===== src/rtl/forward_hazard_ctrl.sv =====
// forward_hazard_ctrl: EX operand forwarding selects (0 decode, 1 mem, 2 wb), load-use stall/bubble, saturating stall counter; ports: clk, rst, pipe_freeze, flush_id, id_* in, reg1_sel/reg2_sel/ST_reg_sel, stall_ifid, bubble_ex, stall_count out
module forward_hazard_ctrl #(
  parameter int REG_ADDR_W = 4,
  parameter int CNT_W = 32,
  parameter bit ZERO_REG = 1'b1
) (
  input  logic                  clk,
  input  logic                  rst,
  input  logic                  pipe_freeze,
  input  logic                  flush_id,
  input  logic                  id_valid,
  input  logic [REG_ADDR_W-1:0] id_rs1,
  input  logic [REG_ADDR_W-1:0] id_rs2,
  input  logic [REG_ADDR_W-1:0] id_rst,
  input  logic                  id_rs1_used,
  input  logic                  id_rs2_used,
  input  logic                  id_st_used,
  input  logic [REG_ADDR_W-1:0] id_rd,
  input  logic                  id_we,
  input  logic                  id_is_load,
  output logic [1:0]            reg1_sel,
  output logic [1:0]            reg2_sel,
  output logic [1:0]            ST_reg_sel,
  output logic                  stall_ifid,
  output logic                  bubble_ex,
  output logic [CNT_W-1:0]      stall_count
);
  logic ex_v, ex_we, ex_ld, mem_v, mem_we, mem_ld, ex_w, mem_w, hazard;
  logic [REG_ADDR_W-1:0] ex_rd, mem_rd;
  logic [REG_ADDR_W+2:0] wb_unused;
  logic [2:0][REG_ADDR_W-1:0] src;
  logic [2:0] used, ex_hit, mem_hit;
  logic [2:0][1:0] sel_n, sel;
  assign src = {id_rst, id_rs2, id_rs1};
  assign used = {id_st_used, id_rs2_used, id_rs1_used};
  assign ex_w = ex_v && ex_we && !(ZERO_REG && ex_rd == '0);
  assign mem_w = mem_v && mem_we && !(ZERO_REG && mem_rd == '0);
  genvar i;
  for (i = 0; i < 3; i++) begin : g_op
    assign ex_hit[i] = used[i] && ex_w && ex_rd == src[i];
    assign mem_hit[i] = used[i] && mem_w && mem_rd == src[i];
    assign sel_n[i] = (ex_hit[i] && !ex_ld) ? 2'd1 : mem_hit[i] ? 2'd2 : 2'd0;
  end
  assign hazard = id_valid && !flush_id && ex_ld && |ex_hit;
  assign stall_ifid = !rst && !pipe_freeze && hazard;
  assign bubble_ex = !rst && !pipe_freeze && (hazard || flush_id);
  assign reg1_sel = sel[0];
  assign reg2_sel = sel[1];
  assign ST_reg_sel = sel[2];
  always_ff @(posedge clk) begin
    if (rst) begin
      ex_v <= 1'b0;
      ex_rd <= '0;
      ex_we <= 1'b0;
      ex_ld <= 1'b0;
      mem_v <= 1'b0;
      mem_rd <= '0;
      mem_we <= 1'b0;
      mem_ld <= 1'b0;
      wb_unused <= '0;
      sel <= '0;
      stall_count <= '0;
    end else if (!pipe_freeze) begin
      wb_unused <= {mem_v, mem_rd, mem_we, mem_ld};
      mem_v <= ex_v;
      mem_rd <= ex_rd;
      mem_we <= ex_we;
      mem_ld <= ex_ld;
      ex_v <= id_valid && !bubble_ex;
      ex_rd <= id_rd;
      ex_we <= id_we;
      ex_ld <= id_is_load;
      sel <= bubble_ex ? '0 : sel_n;
      if (stall_ifid && stall_count != '1) stall_count <= stall_count + CNT_W'(1);
    end
  end
endmodule


===== config.mk =====
export PLATFORM = ihp-sg13g2
export DESIGN_NAME = forward_hazard_ctrl
export DESIGN_NICKNAME = d
export VERILOG_FILES = /design/src/rtl/forward_hazard_ctrl.sv
export SDC_FILE = /design/constraint.sdc
export NUM_CORES = 1
export LEC_CHECK = 0
export ABC_AREA = 1
export BUFFER_PORTS_ARGS = -buffer_cell sg13g2_buf_2
export CAP_MARGIN = 20
export CORE_MARGIN = 24
export CORE_UTILIZATION = 26
export DETAILED_ROUTE_END_ITERATION = 10
export PLACE_DENSITY = 0.4
export REMOVE_ABC_BUFFERS = 1
export SKIP_LAST_GASP = 1
export SLEW_MARGIN = 20
export SYNTH_ARGS = -nofsm -noshare
export SYNTH_HDL_FRONTEND = slang
export SYNTH_SLANG_ARGS = --single-unit

===== constraint.sdc =====
create_clock -name clk -period 2.9 [get_ports clk]
set_input_delay 0 -clock clk [delete_from_list [all_inputs] [get_ports clk]]
set_output_delay 0 -clock clk [all_outputs]
set_load 0.05 [all_outputs]

==> impl_results.md, run 1 <==
- DR vias/cell: 5.12
- Warnings, synthesis: 1
- Top Usage Layer GRT: Metal2
- Final Setup Violations: 0
- Tcrit/Tclk final: 85.4%
- Critical Path Sink Type: register
- Largest area contributor in the synthesized netlist: dfrbpq_1
- Post-synthesis sequential area ratio: 46.7%
- R2R Setup Slk: 420 ps
- H-tree depth: 3
- Row Count: 37
- Most frequent cells in the layout: buf_2 (65), dfrbpq_1 (51), tiehi (51), nor2_1 (51), inv_1 (47)
- Initial Util: 26.7%
- Launch point of the worst path: stall_count[0]
- Core Region: 20000 µm²
- Vias in the first global route: 2789
- CTS Buf Count: 9
- CTS max path bufs: 2
- GR Util Metal2: 11.1%
- Buf/Inv on CP: 3
- Post-CTS Setup Bufs: 0
- Chip width: 191 µm
- Boundary Pins: 66
- Setup TNS Final: 0 ps
- Routability Congestion: 0.485
- Reg clk slew, reported paths: 30 ps
- CP peak stage delay: 210 ps
- CP Depth: 17
- Status: finished clean
- Worst Path Arrival: 2530 ps
- CP endpoint: stall_count[27]
- Reg-to-Reg Start: stall_count[0]
- CTS Hold Buffers Added: 0
- CP delay by family, top: simple AND/OR/NAND/NOR gates
- Most frequent CP cell: nor3_2
- Root buffer cell: buf_8
- CTS-repair resized insts: 0
- Synth area leaders: dfrbpq_1 (47%), nor2_1 (6.9%), xnor2_1 (6.8%), a21oi_1 (5.6%), o21ai_1 (5.1%)
- Metal4 usage: 0%
- Post-synthesis compound-gate area fraction: 11.3%
- Syn avg cell area: 14.7 µm²
- Yosys top cell area share: 46.7%
- RSZ-0062 raised after global routing: false
- Area after DPL: 6290 µm²
- Initial antenna violation count: 0
- Peak VDD IR: 7.51 mV
- Worst Path Required: 2950 ps
- Pre-antenna DRT Iters: 4
- Critical path, cell by cell: nand2_2, nor3_2, nand4_1, buf_4, nor3_2, nand4_1, nor3_2, nand3_1, nor3_2, nand2_2, nor2_2, nand3_1, buf_1, buf_1, nand3_1, nand2_1, nor2_1
- Syn Std Cell Area: 5350 µm²
- CP Max Fanout: 8
- Share of cells above drive strength 1: 18.0%
- Worst path slowest cell: dfrbpq_1
- Critical path class: reg2reg
- Simple-gate area share of the yosys netlist: 25.7%
- Port bufs: 65
- Final setup skew: 4.10 ps
- Maximum number of pins on one net before global-route repair: 9
- Largest family of logic cells by synthesized area: simple AND/OR/NAND/NOR gates
- Worst-Skew Late Latency: 180 ps
- Pleak: 853 nW
- Total GRT Usage: 4.60%
- Number of remaining DRC errors: 0
- DIE HEIGHT: 191 µm
- Worst min path class: in2reg
- Wire per inst: 24.1 µm
- Multiplexer area fraction after synthesis: 0%
- CP Launch Type: register
- Post-synthesis cell count: 365
- Final hold viol count: 0
- Post-layout nets: 524
- Grt total ovfl: 0
- Max-slew violation count: 0
- Ant diodes: 0
- Clk sinks: 51
- Worst-case reg-to-reg path depth: 17
- Antenna violation net count after detailed routing: 0
- First-pass GRT wire length: 18.9 mm
- Synthesized flop and latch total: 51
- Least-Margin Pin Slew: 307 ps
- Fmax: 404 MHz
- Die ar.: 36700 µm²
- Detailed Place HPWL: 9.82 mm
- Final min period: 2480 ps
- Reg2reg end: stall_count[27]
- Via Count: 2566
- P per Cell Area: 225 nW/µm²
- Synth cell types: 29
- Most common cell after layout, fill and taps aside: buf_2
- Post-route cell area: 6540 µm²
- Grt Metal3 use: 7.68%
- Max-Cap Viols: 0
- Post-Route WL: 12.1 mm
- Max-slew headroom: 87.8%
- TritonCTS clock tree: built
- XOR/XNOR Fraction of Synth Area: 8.14%
- Main synth FF type: dfrbpq_1
- Max-fanout violation count: 0
- Detailed Route Iter0 Violations: 81
- Synth-to-layout area growth: 22.2%
- # Taps: 0
worst reg2reg max path: stages, from the launching register on:
cell,delay [ps]
dfrbpq_1,210
nand2_2,90
nor3_2,140
nand4_1,150
buf_4,120
nor3_2,120
nand4_1,160
nor3_2,150
nand3_1,180
nor3_2,150
nand2_2,90
nor2_2,80
nand3_1,120
buf_1,190
buf_1,190
nand3_1,90
nand2_1,60
nor2_1,70
through the flow:
step | instances | util (%) | hold WS [ps] | setup WS [ps] | total power (W)
6_report | 501 | 32.7 | 22.3 | 422 | 0.00147
4_1_cts | 500 | 32.6 | 12.2 | 305 | 0.00149
2_1_floorplan | 399 | - | 52.7 | 178 | 0.00102
3_5_place_dp | 486 | 31.4 | 206 | 327 | 0.00106
3_3_place_gp | 486 | 31.4 | 207 | 434 | 0.00106
5_1_grt | 501 | 32.7 | 19.4 | 68.8 | 0.00153
cells in the mapped netlist (2+ instances only):
cell type / instances
buf_8: 4
o21ai_1: 30
a21oi_1: 33
dfrbpq_1: 51
nor4_1: 4
buf_2: 3
and3_1: 3
nor2_2: 5
xnor2_1: 25
buf_1: 8
a22oi_1: 2
nand2_1: 34
nand4_1: 9
nor3_2: 5
xor2_1: 5
nor2b_1: 6
nand3_1: 25
nand2_2: 3
inv_1: 42
nand2b_1: 2
nor2_1: 51
nor3_1: 8
how the worst min path moves through the flow:
stage                   from       endpoint  slack [ps]  depth (start not counted)
floorplan                rst  ST_reg_sel[0]          50                          1
global placement    id_rd[2]       ex_rd[2]         210                          3
detailed placement  id_rd[1]       ex_rd[1]         210                          3
CTS                 id_rd[1]       ex_rd[1]          10                          3
global route        id_rd[1]       ex_rd[1]          20                          3
finish              id_rd[1]       ex_rd[1]          20                          3
layout make-up:
class                           instances  area [µm²]
Fill cell                            1395       13500
Sequential cell                        51        2500
Multi-Input combinational cell        254        2410
Timing Repair Buffer                   88         780
Tie cell                               51         370
Inverter                               43         236
Clock buffer                            9         212
Clock inverter                          5        27.2
metal layers:
metal / vias up / routed length (µm)
Metal1: 1456 / -
Metal2: 1106 / 6430
Metal3: 4 / 5660
Metal4: 0 / 5
Metal5: - / 0
sequential cells by signal (all words and copies together) (netlist names):
name and flops:
reg2_sel 2, ex_we 1, ST_reg_sel 2, ex_rd 4, stall_count 32, ex_v 1, reg1_sel 2, mem_rd 4
ex_ld 1, mem_v 1, mem_we 1
kinds of logic (layout without fill, tap and decap cells):
family                 count (synthesis)  after routing
AND/OR/NAND/NOR                      158            158
AO/OA/AOI/OAI                         66             66
buffers and inverters                 59            145
flip-flops                            51             51
XOR/XNOR                              30             30
other                                  1             51
power by group:
part           total (W)  switching, W  internal, W
Clock           0.000420      0.000185     0.000234
Combinational  0.0000780     0.0000468    0.0000311
Sequential      0.000976     0.0000109     0.000965
Total            0.00147      0.000243      0.00123
Power figures use the tool's default switching activity.
==> run 2, diff against run 1 <==
==> constraint.sdc (replaced) <==
create_clock -name clk -period 2.4 [get_ports clk]
set_input_delay 0 -clock clk [delete_from_list [all_inputs] [get_ports clk]]
set_output_delay 0 -clock clk [all_outputs]
set_load 0.01 [all_outputs]
==> impl_results.md, run 2 (synthesis results as in run 1) <==
- Grt total ovfl: 0 (unchanged)
- Max-slew headroom: 87.8% (about the same)
- WL Metal2: 6.53 mm (was 6.43 mm)
- Detailed Place HPWL: 9.78 mm (was 9.82 mm)
- DIE HEIGHT: 191 µm (unchanged)
- Final Setup Violations: 0 (unchanged)
- Worst Path Arrival: 2290 ps (was 2530 ps)
- P_sw: 0.000294 W (was 0.000243 W)
- DR vias/cell: 5.17 (was 5.12)
- Number of remaining DRC errors: 0 (unchanged)
- Worst-Skew Late Latency: 180 ps (about the same)
- Final setup skew: 4.73 ps (was 4.10 ps)
- Max FFs per register: 32 (unchanged)
- WL Metal4: 30 µm (was 5 µm)
- P per Cell Area: 271 nW/µm² (was 225 nW/µm²)
- CTS max path bufs: 2 (unchanged)
- Most common cell after layout, fill and taps aside: buf_2 (unchanged)
- Chip width: 191 µm (unchanged)
- H-tree depth: 3 (unchanged)
- Via Count: 2611 (was 2566)
- Post-Route WL: 12.2 mm (was 12.1 mm)
- Routability Congestion: 0.485 (about the same)
- Largest Register: stall_count (unchanged)
- Critical Path Sink Type: register (unchanged)
- Row Count: 37 (unchanged)
- Worst min path class: in2reg (unchanged)
- Port bufs: 65 (unchanged)
- Int Pwr: 0.00149 W (was 0.00123 W)
- Max-fanout violation count: 0 (unchanged)
- Root buffer cell: buf_8 (unchanged)
- Largest registers: stall_count x32, ex_rd x4, mem_rd x4 (unchanged)
- RSZ-0062 raised after global routing: true (was false)
- Critical path, cell by cell: nand2_2, nor3_2, nand4_1, buf_2, nor3_2, nand4_1, nor3_2, nand3_1, nor3_2, nand2_2, nor2_2, nand3_1, buf_2, buf_2, a21oi_1, nor3_2 (was nand2_2, nor3_2, nand4_1, buf_4, nor3_2, nand4_1, nor3_2, nand3_1, nor3_2, nand2_2, nor2_2, nand3_1, buf_1, buf_1, nand3_1, nand2_1, nor2_1)
- Pre-antenna DRT Iters: 4 (unchanged)
- Post-layout nets: 528 (was 524)
- Critical path class: reg2reg (unchanged)
- Ant diodes: 0 (unchanged)
- Reg clk slew, reported paths: 30 ps (about the same)
- Status: finished clean (unchanged)
- Logic gate share of total power: 5.2% (was 5.3%)
- Antenna violation net count after detailed routing: 0 (unchanged)
- Peak VDD IR: 3.41 mV (was 7.51 mV)
- # Taps: 0 (unchanged)
- Metal3 wire length: 5.61 mm (was 5.66 mm)
- Sequential power share: 66.2% (about the same)
- Initial Util: 26.7% (unchanged)
- First-pass GRT wire length: 19.1 mm (was 18.9 mm)
- Maximum number of pins on one net before global-route repair: 9 (unchanged)
- CTS Hold Buffers Added: 0 (unchanged)
- Synth-to-layout area growth: 22.7% (was 22.2%)
- Wire per inst: 24.1 µm (about the same)
- CP Max Fanout: 8 (unchanged)
- CTS Buf Count: 9 (unchanged)
- Vias in the first global route: 2816 (was 2789)
- Least-Margin Pin Slew: 305 ps (was 307 ps)
- Hold WS: 22.4 ps (was 22.3 ps)
- Final min period: 2230 ps (was 2480 ps)
- Core Region: 20000 µm² (unchanged)
- Final hold viol count: 0 (unchanged)
- Worst path slowest cell: dfrbpq_1 (unchanged)
- CP Launch Type: register (unchanged)
- Initial antenna violation count: 0 (unchanged)
- Max-Cap Viols: 0 (unchanged)
- CP peak stage delay: 210 ps (about the same)
- TritonCTS clock tree: built (unchanged)
- Boundary Pins: 66 (unchanged)
- Pleak: 849 nW (was 853 nW)
- Total GRT Usage: 4.64% (was 4.60%)
- Max-slew violation count: 0 (unchanged)
- Tcrit/Tclk final: 93.0% (was 85.4%)
- Clk pwr share: 28.6% (was 28.5%)
- Most frequent cells in the layout: buf_2 (72), dfrbpq_1 (51), tiehi (51), nor2_1 (51), inv_1 (47) (was buf_2 (65), dfrbpq_1 (51), tiehi (51), nor2_1 (51), inv_1 (47))
- Most frequent CP cell: nor3_2 (unchanged)
- Share of cells above drive strength 1: 19.0% (was 18.0%)
- Worst Path Required: 2460 ps (was 2950 ps)
- Clk sinks: 51 (unchanged)
- Sw frac: 16.5% (about the same)
- Detailed Route Iter0 Violations: 90 (was 81)
- Fmax: 448 MHz (was 404 MHz)
- Fin util: 32.8% (was 32.7%)
- Die ar.: 36700 µm² (unchanged)
==> run 2: per-layer routing <==
layer | GRT usage, % | share of wire (%) | vias up
Metal5 | 0 | 0.033 | -
Metal3 | 7.78 | 46 | 11
Metal1 | - | - | 1464
Metal2 | 11.1 | 54 | 1134
Metal4 | 0 | 0.25 | 2
==> run 2: layout make-up <==
type | count | area [µm²]
fill | 1404 | 13400
sequential | 51 | 2500
multi-input combinational | 254 | 2410
timing repair buffer | 92 | 806
tie | 51 | 370
inverter | 43 | 236
clock buffer | 9 | 212
clock inverter | 5 | 27.2
==> run 2: through the flow <==
stage                     setup TNS (ps)  std cells  power [W]  area, µm²  setup WS [ps]
after floorplan                    -3160        399    0.00124       5520           -150
after global placement                 0        488    0.00128       6280            145
after detailed placement               0        488    0.00128       6280           21.2
after CTS                              0        502    0.00180       6520           18.3
after global routing               -83.8        505    0.00185       6560          -43.3
final                                  0        505    0.00178       6560            168
==> run 2: path summary, 6_finish.rpt <==
kind | slack [ps] | to | from | depth (start not counted)
worst min-delay path | 20 | ex_rd[1] | id_rd[1] | 3
worst max-delay path | 170 | stall_count[19] | stall_count[0] | 16
worst max register to register | 170 | stall_count[19] | stall_count[0] | 16
worst min register to register | 290 | mem_we | mem_we | 2
==> run 2: critical path, delay by kind of cell, from the launching register on <==
family | cells | cell delay [ps]
flip-flops | 1 | 210
buffers and inverters | 3 | 400
AO/OA/AOI/OAI | 1 | 100
AND/OR/NAND/NOR | 12 | 1380
==> run 2: power groups by stage <==
stage	Combinational [W]	Sequential (W)	Clock [W]
after floorplan	0.0000503	0.00119	0
after global placement	0.0000922	0.00119	0
after detailed placement	0.0000926	0.00119	0
after CTS	0.0000929	0.00118	0.000533
after global routing	0.000106	0.00118	0.000567
final	0.0000923	0.00118	0.000510
==> run 2: timing repair <==
action	in CTS	in global routing
endpoints found under the setup margin	0	29
setup buffers	0	3
resized for setup	0	8
==> run 3, diff against run 2 <==
==> constraint.sdc (replaced) <==
create_clock -name clk -period 2.4 [get_ports clk]
set_input_delay 0.36 -clock clk [delete_from_list [all_inputs] [get_ports clk]]
set_output_delay 0.36 -clock clk [all_outputs]
set_load 0.01 [all_outputs]
==> impl_results.md, run 3 (synthesis results as in run 1) <==
- Worst Path Required: 2450 ps (was 2460 ps)
- Final setup skew: 3.94 ps (was 4.73 ps)
- # fillers: 1375 (was 1404)
- CP Max Fanout: 6 (was 8)
- Vias in the first global route: 2877 (was 2816)
- Final Setup Violations: 0 (unchanged)
- First-pass GRT wire length: 19.1 mm (about the same)
- Total power: 0.00178 W (about the same)
- Chip width: 191 µm (unchanged)
- Max FFs per register: 32 (unchanged)
- Detailed Route Iter0 Violations: 76 (was 90)
- Area after DPL: 6290 µm² (was 6280 µm²)
- P_sw: 0.000295 W (was 0.000294 W)
- Share of cells above drive strength 1: 20.2% (was 19.0%)
- Sw frac: 16.5% (about the same)
- Pleak: 841 nW (was 849 nW)
- Grt total ovfl: 0 (unchanged)
- Core Region: 20000 µm² (unchanged)
- Root buffer cell: buf_8 (unchanged)
- Area of the multi-input gates: 2430 µm² (was 2410 µm²)
- Worst-Skew Late Latency: 180 ps (about the same)
- Number of remaining DRC errors: 0 (unchanged)
- Sequential power share: 66.2% (about the same)
- Hold WS: 293 ps (was 22.4 ps)
- Final min period: 2220 ps (was 2230 ps)
- Routability Congestion: 0.482 (was 0.485)
- Critical path class: reg2reg (unchanged)
- DIE HEIGHT: 191 µm (unchanged)
- P per Cell Area: 263 nW/µm² (was 271 nW/µm²)
- Least-Margin Pin Slew: 283 ps (was 305 ps)
- Via Count: 2653 (was 2611)
- Clk pwr share: 28.6% (about the same)
- Post-Place Cells: 489 (was 488)
- DR vias/cell: 5.10 (was 5.17)
- TritonCTS clock tree: built (unchanged)
- WL Metal4: 70 µm (was 30 µm)
- Final hold viol count: 0 (unchanged)
- Ant diodes: 0 (unchanged)
- Logic gate share of total power: 5.2% (about the same)
- Fmax: 450 MHz (was 448 MHz)
- Post-Route WL: 12.3 mm (was 12.2 mm)
- WL Metal2: 6.64 mm (was 6.53 mm)
- Detailed Place HPWL: 9.75 mm (was 9.78 mm)
- Die ar.: 36700 µm² (unchanged)
- Int Pwr: 0.00149 W (about the same)
- Max-slew headroom: 88.7% (was 87.8%)
- Maximum number of pins on one net before global-route repair: 9 (unchanged)
- Clk sinks: 51 (unchanged)
- Setup TNS Final: 0 ps (unchanged)
- Post-layout nets: 543 (was 528)
- Max-fanout violation count: 0 (unchanged)
- Max Used Layer: Metal4 (was Metal5)
- Status: finished clean (unchanged)
- CP Launch Type: register (unchanged)
- RSZ-0062 raised after global routing: true (unchanged)
- Most common cell after layout, fill and taps aside: buf_2 (unchanged)
- Initial Util: 26.7% (unchanged)
- Critical Path Sink Type: register (unchanged)
- Synth-to-layout area growth: 26.6% (was 22.7%)
- Max-Cap Viols: 0 (unchanged)
- Boundary Pins: 66 (unchanged)
- Metal3 wire length: 5.61 mm (about the same)
- Post-route cell area: 6770 µm² (was 6560 µm²)
- CTS Buf Count: 9 (unchanged)
- Tcrit/Tclk final: 92.7% (was 93.0%)
- H-tree depth: 3 (unchanged)
- Reg clk slew, reported paths: 30 ps (about the same)
- Most frequent cells in the layout: buf_2 (70), tiehi (51), nor2_1 (50) (was buf_2 (72), dfrbpq_1 (51), tiehi (51), nor2_1 (51), inv_1 (47))
- Pre-antenna DRT Iters: 4 (unchanged)
- Non-Filler Instances: 520 (was 505)
- Peak VDD IR: 1.76 mV (was 3.41 mV)
- Port bufs: 65 (unchanged)
- Seq. cell area: 2500 µm² (about the same)
- Total GRT Usage: 4.67% (was 4.64%)
- Largest registers: stall_count x32, ex_rd x4, mem_rd x4 (unchanged)
- Worst Path Arrival: 2280 ps (was 2290 ps)
- Antenna violation net count after detailed routing: 0 (unchanged)
- Row Count: 37 (unchanged)
- # Taps: 0 (unchanged)
- CTS max path bufs: 2 (unchanged)
- Worst min path class: reg2reg (was in2reg)
- Largest Register: stall_count (unchanged)
- Wire per inst: 23.7 µm (was 24.1 µm)
- Max-slew violation count: 0 (unchanged)
- Initial antenna violation count: 0 (unchanged)
run 3: critical path, cell delays in order, from the launching register on:
cell and delay [ps]:
dfrbpq_2 190, nand2_2 80, nor3_2 150, nand4_1 110, buf_2 110, nor3_2 120
nand4_1 170, nor3_2 130, nand3_1 180, nor3_2 150, nand2_2 80, nor2_2 80
nand3_1 120, nand2_2 110, buf_2 110, buf_8 70, o21ai_1 70, nor2_1 70
run 3: final timing paths:
check                                     from              end  slack [ps]  cells past startpoint
worst max-delay path            stall_count[0]  stall_count[23]         180                     17
worst min-delay path                    mem_we           mem_we         290                      2
worst max register to register  stall_count[0]  stall_count[23]         180                     17
worst min register to register          mem_we           mem_we         290                      2
run 3: area by class of cell:
cell class / count / area share [%]
Clock buffer: 9 / 3.13
Clock inverter: 5 / 0.402
Inverter: 43 / 3.48
Multi-Input combinational cell: 254 / 35.9
Sequential cell: 51 / 36.9
Tie cell: 51 / 5.46
Timing Repair Buffer: 107 / 14.6
run 3: per-stage QoR:
step	worst slack (ps)	util, %
final	176	33.9
after global routing	-70.7	33.9
after CTS	72.5	32.7
after detailed placement	-0.138	31.5
after global placement	156	31.5
after floorplan	-150	-
run 3: routing by layer:
layer | track usage (%) | up-vias
Metal1 | - | 1495
Metal4 | 0 | 0
Metal2 | 11.2 | 1141
Metal3 | 7.80 | 17
Metal5 | 0 | -
run 3: power groups by stage:
stage / combinational, W / clock (W) / sequential (W)
CTS: 0.0000919 / 0.000533 / 0.00118
global placement: 0.0000916 / 0 / 0.00119
floorplan: 0.0000503 / 0 / 0.00119
finish: 0.0000920 / 0.000510 / 0.00118
detailed placement: 0.0000917 / 0 / 0.00119
global route: 0.000106 / 0.000568 / 0.00118
run 3: repair_timing:
| action | CTS | global route |
|---|---|---|
| endpoints found under the hold margin | 0 | 0 |
| resized for setup | 0 | 22 |
| gates cloned | 0 | 0 |
| endpoints found under the setup margin | 3 | 32 |
| hold buffers | 0 | 0 |
| pin swaps | 1 | 12 |
| setup buffers | 2 | 15 |
